File: src/rtl/time_display_pkg.sv
// rtl/time_display_pkg.sv - segment patterns, edit modes and digit index type for the time display
package time_display_pkg;

  // Patterns are {g,f,e,d,c,b,a}, active-low.
  localparam logic [6:0] SEG_0     = 7'b1000000;
  localparam logic [6:0] SEG_1     = 7'b1111001;
  localparam logic [6:0] SEG_2     = 7'b0100100;
  localparam logic [6:0] SEG_3     = 7'b0110000;
  localparam logic [6:0] SEG_4     = 7'b0011001;
  localparam logic [6:0] SEG_5     = 7'b0010010;
  localparam logic [6:0] SEG_6     = 7'b0000010;
  localparam logic [6:0] SEG_7     = 7'b1111000;
  localparam logic [6:0] SEG_8     = 7'b0000000;
  localparam logic [6:0] SEG_9     = 7'b0010000;
  localparam logic [6:0] SEG_DASH  = 7'b0111111;
  localparam logic [6:0] SEG_BLANK = 7'b1111111;

  localparam logic [2:0] MODE_NONE = 3'd0;
  localparam logic [2:0] MODE_SEC  = 3'd1;
  localparam logic [2:0] MODE_MIN  = 3'd2;
  localparam logic [2:0] MODE_HRS  = 3'd3;

  typedef logic [2:0] digit_idx_t;

  localparam digit_idx_t LAST_IDX = 3'd5;

endpackage

File: src/rtl/seg7_decode.sv
// rtl/seg7_decode.sv - 6-bit digit value to active-low seven-segment pattern, dash above 9
module seg7_decode
  import time_display_pkg::*;
(
  input  logic [5:0] value,
  output logic [6:0] seg
);

  always_comb begin
    seg = SEG_DASH;
    case (value)
      6'd0: seg = SEG_0;
      6'd1: seg = SEG_1;
      6'd2: seg = SEG_2;
      6'd3: seg = SEG_3;
      6'd4: seg = SEG_4;
      6'd5: seg = SEG_5;
      6'd6: seg = SEG_6;
      6'd7: seg = SEG_7;
      6'd8: seg = SEG_8;
      6'd9: seg = SEG_9;
      default: seg = SEG_DASH;
    endcase
  end

endmodule

File: src/rtl/time_display_scan.sv
// rtl/time_display_scan.sv - six-digit multiplexed seven-segment scanner with guard window
// and edited-field blink (blink built only when TIME_DISPLAY_BLINK_EN is defined)
module time_display_scan
  import time_display_pkg::*;
#(
  parameter int SCAN_DIV  = 100000,
  parameter int GUARD     = 16,
  parameter int BLINK_DIV = 25000000
) (
  input  logic       clk,
  input  logic       reset,
  input  logic [5:0] hrs_tens,
  input  logic [5:0] hrs_ones,
  input  logic [5:0] min_tens,
  input  logic [5:0] min_ones,
  input  logic [5:0] sec_tens,
  input  logic [5:0] sec_ones,
  input  logic [2:0] mode,
  output logic [7:0] an,
  output logic [6:0] seg,
  output logic       dp
);

  localparam int SW = (SCAN_DIV > 1) ? $clog2(SCAN_DIV) : 1;

  logic [SW-1:0] scan_cnt;
  digit_idx_t    idx;
  logic          scan_wrap;
  logic          in_guard;
  logic          edit_blank;
  logic [5:0]    digit;
  logic [6:0]    seg_next;
  logic [7:0]    an_next;
  logic          dp_next;

  assign scan_wrap = (scan_cnt == SW'(SCAN_DIV - 1));
  assign in_guard  = (scan_cnt < SW'(GUARD));

  always_ff @(posedge clk) begin
    if (reset) begin
      scan_cnt <= '0;
      idx      <= '0;
    end else if (scan_wrap) begin
      scan_cnt <= '0;
      idx      <= (idx == LAST_IDX) ? digit_idx_t'(0) : digit_idx_t'(idx + 3'd1);
    end else begin
      scan_cnt <= scan_cnt + SW'(1);
    end
  end

`ifdef TIME_DISPLAY_BLINK_EN
  localparam int BW = (BLINK_DIV > 1) ? $clog2(BLINK_DIV) : 1;

  logic [BW-1:0] blink_cnt;
  logic          phase;

  always_ff @(posedge clk) begin
    if (reset) begin
      blink_cnt <= '0;
      phase     <= 1'b0;
    end else if (blink_cnt == BW'(BLINK_DIV - 1)) begin
      blink_cnt <= '0;
      phase     <= ~phase;
    end else begin
      blink_cnt <= blink_cnt + BW'(1);
    end
  end

  // The edited pair is idx {0,1}, {2,3} or {4,5}; idx[2:1] names the pair.
  always_comb begin
    edit_blank = 1'b0;
    if (phase) begin
      case (mode)
        MODE_SEC: edit_blank = (idx[2:1] == 2'd0);
        MODE_MIN: edit_blank = (idx[2:1] == 2'd1);
        MODE_HRS: edit_blank = (idx[2:1] == 2'd2);
        default:  edit_blank = 1'b0;
      endcase
    end
  end
`else
  logic unused_mode;
  assign unused_mode = ^mode;
  assign edit_blank  = 1'b0;
`endif

  always_comb begin
    digit = sec_ones;
    case (idx)
      3'd0:    digit = sec_ones;
      3'd1:    digit = sec_tens;
      3'd2:    digit = min_ones;
      3'd3:    digit = min_tens;
      3'd4:    digit = hrs_ones;
      3'd5:    digit = hrs_tens;
      default: digit = sec_ones;
    endcase
  end

  seg7_decode u_decode (
    .value (digit),
    .seg   (seg_next)
  );

  always_comb begin
    an_next = 8'hFF;
    if (!in_guard && !edit_blank) begin
      an_next[idx] = 1'b0;
    end
    dp_next = !((idx == 3'd2) || (idx == 3'd4));
  end

  always_ff @(posedge clk) begin
    if (reset) begin
      an  <= 8'hFF;
      seg <= SEG_BLANK;
      dp  <= 1'b1;
    end else begin
      an  <= an_next;
      seg <= seg_next;
      dp  <= dp_next;
    end
  end

endmodule
File: config.mk
export PLATFORM = asap7
export DESIGN_NAME = time_display_scan
export DESIGN_NICKNAME = d
export VERILOG_FILES = /design/src/rtl/time_display_pkg.sv /design/src/rtl/seg7_decode.sv /design/src/rtl/time_display_scan.sv
export SDC_FILE = /design/constraint.sdc
export NUM_CORES = 1
export LEC_CHECK = 0
export ABC_AREA = 1
export BUFFER_PORTS_ARGS = -buffer_cell BUFx4_ASAP7_75t_R
export CAP_MARGIN = 10
export CORE_ASPECT_RATIO = 0.75
export CORE_UTILIZATION = 55
export CORNER = BC
export DETAILED_ROUTE_END_ITERATION = 10
export HOLD_SLACK_MARGIN = 6.0
export PLACE_DENSITY = 0.82
export SYNTH_ARGS = -nofsm -noshare
export SYNTH_HDL_FRONTEND = slang
export SYNTH_SLANG_ARGS = --single-unit
File: constraint.sdc
# times in ps, capacitances in fF
create_clock -name clk -period 320 [get_ports clk]
set_clock_uncertainty 20 [all_clocks]
set_input_delay 0 -clock clk [delete_from_list [all_inputs] [get_ports clk]]
set_output_delay 0 -clock clk [all_outputs]
set_load 1 [all_outputs]
==> flow_summary_export.csv, run 1 <==
group,metric,value,unit
clock_network,cts_root_buf,"BUFx2",
setup_path,cp.required,332,ps
setup_path,critPathLaunchType,"flip-flop",
synth,synth_comb_area_leader,"simple AND/OR/NAND/NOR gates",
timing,final-setup-viol-count,0,
clock_network,clk_pin_slew,26,ps
timing,tightest_slew,100.1,ps
setup_path,max_stage_delay,76,ps
timing,maxSlewViolCount,0,
synth,syn_avg_cell_area,0.1143,um^2
timing,fin_crit_sh,93.24,%
timing,period_minus_slack,298.4,ps
grt,grt_pass1_vias,2607,
setup_path,rrSetupSlack,22,ps
timing,rsz0062_at_grt,"false",
power_and_ir_drop,power_leakage,30.08,nW
grt,grt.m2_usage,20.09,%
final_layout,drive_gt1_share,33.16,%
clock_network,cts_buffer_depth,2,
placed_design,pre_cts_slack,43.44,ps
power_and_ir_drop,total_power,373.0,uW
floorplan,initial_utilization,56.00,%
setup_path,crit_slowest_cell,"DFFHQNx1",
routing,wl_per_cell,1.526,um
hold_path,whs_path_depth,8,
final_layout,final_cell_mix,"INVx1 (57), BUFx4 (53), BUFx2 (44), NAND2x1 (43), NOR2x1 (41)",
synth,yosysWarnings,1,
routing,detail-route-antenna-nets,0,
routing,wl_m2,271,um
grt,grt_overflow,0,
grt,grt_pass1_wl,1123,um
setup_path,crit_buf_inv,5,
placed_design,place_congestion,0.5178,
routing,vias,2657,
setup_path,r2r_cells,11,
synth,yosysSeqAreaShare,30.61,%
final_layout,design.final.nets,435,
routing,drcViolationCount,0,
setup_path,end_kind,"flip-flop",
run,max_cap_violations,0,
setup_path,crit_fanout,10,
placed_design,io_buffers,53,
clock_network,clock_latency,40,ps
setup_path,critPathLaunch,"idx[0]",
grt,busiest_layer,"M2",
clock_network,cts_buffers,5,
clock_network,cts-resized-gates,0,
hold_path,min_to,"seg[6]",
clock_network,clock_sinks,36,
setup_path,cp_common_cell,"BUFx2",
hold_path,worstHoldPathType,"in2reg",
routing,vias_per_cell,5.971,
final_layout,area_growth,30.27,%
synth,syn-instance-count,300,
hold_path,min-delay-start,"min_ones[2]",
timing,slew_headroom,68.71,%
synth,yosysUniqueCellTypes,28,
grt,m3_usage,17.50,%
routing,wl_m4,48,um
setup_path,cp.depth,11,
setup_path,critPathTopFamily,"buffers and inverters",
power_and_ir_drop,powerDensity,8350,nW/um^2
floorplan,die_x,11.12,um
floorplan,ioPinCount,57,
grt,m4_usage,2.679,%
synth,ys_top_cells_by_area,"DFFHQNx1 (31%), NAND2x1 (11%), NOR2x1 (10%), INVx1 (7.3%), OAI21x1 (7.1%)",
synth,synth-seq-cells,36,
clock_network,tritoncts,"built",
clock_network,cts_setup_buffers,0,
routing,m3_length,321,um
outcome,outcome,"complete, no violations",
synth,synth-simple-area-share,45.24,%
clock_network,htreeDepth,2,
timing,layout_setup_ws,21.62,ps
synth,yosysTopAreaCell,"DFFHQNx1",
final_layout,layout_commonest_cell,"INVx1",
timing,hold_viol_final,0,
setup_path,path_cells,"NOR2x2, NOR2x2, INVx5, NOR2x1, BUFx2, AOI21x1, BUFx2, MAJx2, BUFx2, OAI21x1, BUFx2",
timing,max_freq,3351,MHz
synth,synthXorXnorAreaFrac,0.5102,%
synth,synth_compound_gate_area_share,13.27,%
routing,totalWireLength,679,um
grt,grt_max_degree,17,
synth,synth_fp_nets,341,
power_and_ir_drop,peakVddDrop,0.003207,V
floorplan,rows,25,
routing,drt-pass1-iter-count,3,
timing,fin_tns_setup,0,ps
setup_path,criticalPathCategory,"reg2reg",
routing,first_iter_violations,32,
synth,synth_top_area_share,30.61,%
floorplan,core,61.24,um^2
setup_path,worstReg2RegStart,"idx[0]",
clock_network,hold_buffers,39,
setup_path,r2r_end,"seg[5]",
synth,synth_fa_ha_area_share,0.3827,%
setup_path,critPathArrivalTime,311,ps
placed_design,dp_hpwl,516.6,um
floorplan,die_area,98.25,um^2
synth,syn_area,34.29,um^2
final_layout,diodes,0,
grt,grt_usage,8.950,%
floorplan,die_h,8.838,um
==> synth_stat cells <==
cell	instances
AND2x2	8
AND2x4	1
AND3x1	17
AND4x1	11
AND5x1	1
AO21x1	2
AOI21x1	13
BUFx2	4
BUFx3	3
BUFx6f	1
DFFHQNx1	36
INVx1	57
INVx2	1
INVx3	1
INVx5	1
MAJx2	1
NAND2x1	43
NAND2x2	3
NAND3x1	15
NOR2x1	41
NOR2x2	5
NOR3x1	2
OA21x2	4
OAI21x1	21
OR2x2	3
OR3x1	1
OR5x1	3
XOR2x1	1
==> area by class of cell <==
| class | count | area (um^2) |
|---|---|---|
| timing repair buffer | 95 | 8.515 |
| fill | 299 | 16.56 |
| inverter | 60 | 2.726 |
| clock inverter | 1 | 0.07290 |
| sequential | 36 | 10.50 |
| multi-input combinational | 196 | 20.37 |
| tap | 50 | 1.458 |
| clock buffer | 7 | 1.035 |
==> where the power goes <==
group	internal, mW	leakage [nW]	switching [mW]
Sequential	0.171	5.31	0.00128
Clock	0.0855	0.951	0.0629
Combinational	0.0305	23.8	0.0223
==> worst max-delay path by stage <==
stage                         to  slack, ps
after floorplan           seg[1]         71
after global placement    seg[2]         46
after detailed placement  seg[3]         43
after CTS                 seg[5]         25
after global routing      seg[5]         15
final                     seg[5]         22
==> tightest hold or removal path, delay by kind of cell <==
| kind | cells | cell delay [ps] |
|---|---|---|
| buffers and inverters | 3 | 38 |
| AO/OA/AOI/OAI | 4 | 36 |
| AND/OR/NAND/NOR | 1 | 8 |
==> routing by layer <==
layer,share of wire (%),up-vias
M1,-,1127
M2,40,1355
M3,47,132
M4,7.1,43
M5,5.6,0
M6,0,0
M7,0,-
==> logic make-up (layout without fill, tap and decap cells) <==
logic type,after synthesis,in the layout
simple gates,154,154
buf+inv,68,163
compound gates,40,40
flops,36,36
fa+ha+maj,1,1
xor+xnor,1,1
==> registers in the layout, indices dropped and copies added (netlist names) <==
signal / cells
idx: 3
scan_cnt: 17
seg: 7
dp: 1
an: 8
==> through the flow <==
step                cells  hold WS, ps  cell area [um^2]  util, %
detailed placement    398       -3.555             40.72    66.50
global placement      398       -3.467             40.72    66.50
finish                445        10.28             44.67    72.95
CTS                   445        6.077             44.67    72.95
global route          445        11.03             44.67    72.95
floorplan             300       -6.820             34.29        -
No activity file was read; power rests on OpenSTA's default activity.
==> inputs of run 2 (changes only) <==
--- a/config.mk
+++ b/config.mk
@@ -5,14 +5,14 @@
 export SDC_FILE = /design/constraint.sdc
 export NUM_CORES = 1
 export LEC_CHECK = 0
-export ABC_AREA = 1
 export BUFFER_PORTS_ARGS = -buffer_cell BUFx4_ASAP7_75t_R
 export CAP_MARGIN = 10
 export CORE_ASPECT_RATIO = 0.75
-export CORE_UTILIZATION = 55
+export CORE_UTILIZATION = 53
 export CORNER = BC
 export DETAILED_ROUTE_END_ITERATION = 10
-export HOLD_SLACK_MARGIN = 6.0
+export HOLD_SLACK_MARGIN = 12.0
+export MAX_ROUTING_LAYER = M5
 export PLACE_DENSITY = 0.82
 export SYNTH_ARGS = -nofsm -noshare
 export SYNTH_HDL_FRONTEND = slang
==> run 2 against run 1 <==
Against the previous run: global-route usage is 1.9 points higher; total power down 17%; highest routed layer unchanged; critical endpoint is now seg[1]; die area shrank 14%; largest cell class unchanged; largest power group unchanged; wire length decreased by 20%; first-iteration DRC count up 63%.
==> flow_summary_export.csv, run 2 <==
group,metric,value,unit
final_layout,layout_commonest_cell,"BUFx4",
timing,hold_viol_final,0,
routing,wl_m4,54,um
setup_path,criticalPathCategory,"reg2reg",
routing,drt-pass1-iter-count,3,
setup_path,critPathArrivalTime,313,ps
routing,detail-route-antenna-nets,0,
clock_network,clock_sinks,36,
timing,layout_setup_ws,25.20,ps
synth,synthArstFlopShare,0,%
final_layout,nFillCells,273,
timing,tightest_slew,74.33,ps
synth,yosysTopAreaCell,"DFFHQNx1",
setup_path,end_kind,"flip-flop",
synth,synth_fp_nets,263,
floorplan,ioPinCount,57,
setup_path,path_cells,"INVx1, OA211x2, AO22x1, OA33x2, BUFx2, OR2x2, BUFx2, AO21x1, BUFx2",
final_layout,final_cell_mix,"BUFx4 (53), DFFHQNx1 (36), BUFx2 (30), INVx1 (25), AND3x1 (25)",
synth,ys_top_cells_by_area,"DFFHQNx1 (38%), AND3x1 (8.0%), NAND2x1 (6.1%), AO21x1 (5.8%), OR2x2 (4.2%)",
setup_path,r2r_end,"seg[1]",
setup_path,crit_slowest_cell,"DFFHQNx1",
floorplan,die_area,84.59,um^2
final_layout,multi_input_area,14.78,um^2
floorplan,rows,22,
final_layout,area_growth,30.99,%
grt,grt_max_degree,15,
final_layout,largest-register,"scan_cnt",
power_and_ir_drop,powerDensity,8632,nW/um^2
run,max_cap_violations,0,
floorplan,die_h,8.219,um
final_layout,diodes,0,
setup_path,rrSetupSlack,25,ps
synth,netlist_top_cells_count,"DFFHQNx1 (36), AND3x1 (25), INVx1 (25)",
routing,wl_per_cell,1.588,um
routing,m3_length,235,um
placed_design,io_buffers,53,
timing,period_minus_slack,294.8,ps
outcome,outcome,"complete, no violations",
setup_path,worstReg2RegStart,"idx[0]",
clock_network,cts_buffers,5,
timing,rsz0062_at_grt,"false",
timing,fin_crit_sh,92.12,%
placed_design,dp_hpwl,398.8,um
placed_design,pre_cts_slack,39.86,ps
routing,wl_m2,228,um
synth,yosysMostFrequentCell,"DFFHQNx1",
clock_network,cts-resized-gates,0,
final_layout,largest_reg_flops,17,
synth,yosysSeqAreaShare,38.40,%
grt,grt_overflow,0,
synth,syn_area,27.34,um^2
power_and_ir_drop,power_leakage,25.03,nW
synth,syn_avg_cell_area,0.1231,um^2
synth,synth_top_area_share,38.40,%
timing,slew_headroom,76.77,%
routing,vias,2217,
setup_path,critPathLaunchType,"flip-flop",
placed_design,place_congestion,0.5622,
final_layout,top_regs,"scan_cnt: 17 flops, an: 8 flops, seg: 7 flops",
routing,first_iter_violations,52,
final_layout,design.final.nets,338,
final_layout,regArea,10.50,um^2
synth,yosysWarnings,1,
setup_path,crit_fanout,12,
synth,yosysUniqueCellTypes,28,
floorplan,initial_utilization,55.70,%
routing,vias_per_cell,6.482,
setup_path,cp_common_cell,"BUFx2",
grt,grt_pass1_vias,2095,
timing,maxSlewViolCount,0,
setup_path,critPathLaunch,"idx[0]",
clock_network,clock_latency,38,ps
grt,grt_usage,10.81,%
setup_path,max_stage_delay,66,ps
final_layout,drive_gt1_share,42.95,%
clock_network,htreeDepth,2,
clock_network,cts_root_buf,"BUFx2",
setup_path,r2r_cells,9,
routing,drcViolationCount,0,
clock_network,clk_pin_slew,24,ps
setup_path,cp.required,339,ps
clock_network,tritoncts,"built",
routing,totalWireLength,543,um
power_and_ir_drop,peakVddDrop,0.003325,V
timing,final-setup-viol-count,0,
synth,ys_dominant_reg_cell,"DFFHQNx1",
synth,syn-instance-count,222,
hold_path,worstHoldPathType,"in2reg",
synth,synth-seq-cells,36,
floorplan,die_x,10.29,um
grt,grt_pass1_wl,926,um
floorplan,core,49.08,um^2
timing,fin_tns_setup,0,ps
timing,hold_ws,13.59,ps
timing,max_freq,3392,MHz
clock_network,cts_buffer_depth,2,
setup_path,cp-endpoint,"seg[1]",
-- run 2: cell types whose count changed in the layout (fill, tap and decap cells not counted), sizes merged, moves of 7 or more --
cell   previous run  this run
OR4               0         8
INV              61        25
BUF             102        89
NAND3            15         0
OR3               1        13
AND3             17        25
OAI21            21         6
AND4             11         4
AO21              2        18
OR2               3        13
NOR2             46         3
NAND2            46        19
AOI21            13         2
-- run 2: worst min path at each step --
| stage | start | cells after the start | end |
|---|---|---|---|
| after global routing | sec_ones[0] | 5 | seg[3] |
| after CTS | reset | 6 | idx[2] |
| after detailed placement | reset | 2 | seg[6] |
| after global placement | reset | 2 | seg[6] |
| after floorplan | reset | 1 | seg[6] |
| final | reset | 6 | scan_cnt[4] |
-- run 2: timing repair --
| action | in CTS | in global routing |
|---|---|---|
| endpoints found under the hold margin | 36 | 0 |
| hold buffers | 23 | 0 |
| setup buffers | 0 | 0 |
-- run 2: metal layers --
| layer | share of wire [%] | vias to the layer above | GRT usage (%) |
|---|---|---|---|
| M1 | - | 915 | - |
| M2 | 42 | 1118 | 19.05 |
| M3 | 43 | 156 | 14.68 |
| M4 | 9.9 | 28 | 4.346 |
| M5 | 4.6 | 0 | 2.795 |
| M6 | 0 | 0 | - |
| M7 | 0 | - | - |
-- run 2: logic make-up after synthesis --
group | share of synthesized area (%)
AO/OA/AOI/OAI | 18.45
AND/OR/NAND/NOR | 32.69
flip-flops | 38.40
buffers and inverters | 7.520
XOR/XNOR | 2.933
-- run 2: where the power goes --
| part | internal, mW | total (mW) | switching [mW] |
|---|---|---|---|
| registers | 0.171 | 0.173 | 0.00183 |
| logic | 0.0298 | 0.0448 | 0.0149 |
| clock network | 0.0365 | 0.0918 | 0.0553 |
| total | 0.237 | 0.309 | 0.0721 |
-- run 2: final cells by class --
type                            instances  share of cell area (%)
Timing Repair Buffer                   81                   21.01
Sequential cell                        36                   29.32
Tap cell                               44                   3.583
Multi-Input combinational cell        148                   41.29
Inverter                               25                   3.054
Clock buffer                            8                   1.751
-- run 2: critical path: cells and delay by family, from the launching register on --
kind	cells	cell delay, ps
flip-flops	1	66
AND/OR/NAND/NOR	1	22
buffers and inverters	4	83
AO/OA/AOI/OAI	4	102
-- run 2: metrics by stage --
step | cells | instance area (um^2) | util, % | total power [mW]
2_1_floorplan | 222 | 27.34 | - | 0.1995
3_3_place_gp | 311 | 33.50 | 68.27 | 0.2182
3_5_place_dp | 311 | 33.50 | 68.27 | 0.2185
4_1_cts | 342 | 35.81 | 72.96 | 0.3092
5_1_grt | 342 | 35.81 | 72.96 | 0.3172
6_report | 342 | 35.81 | 72.96 | 0.3091
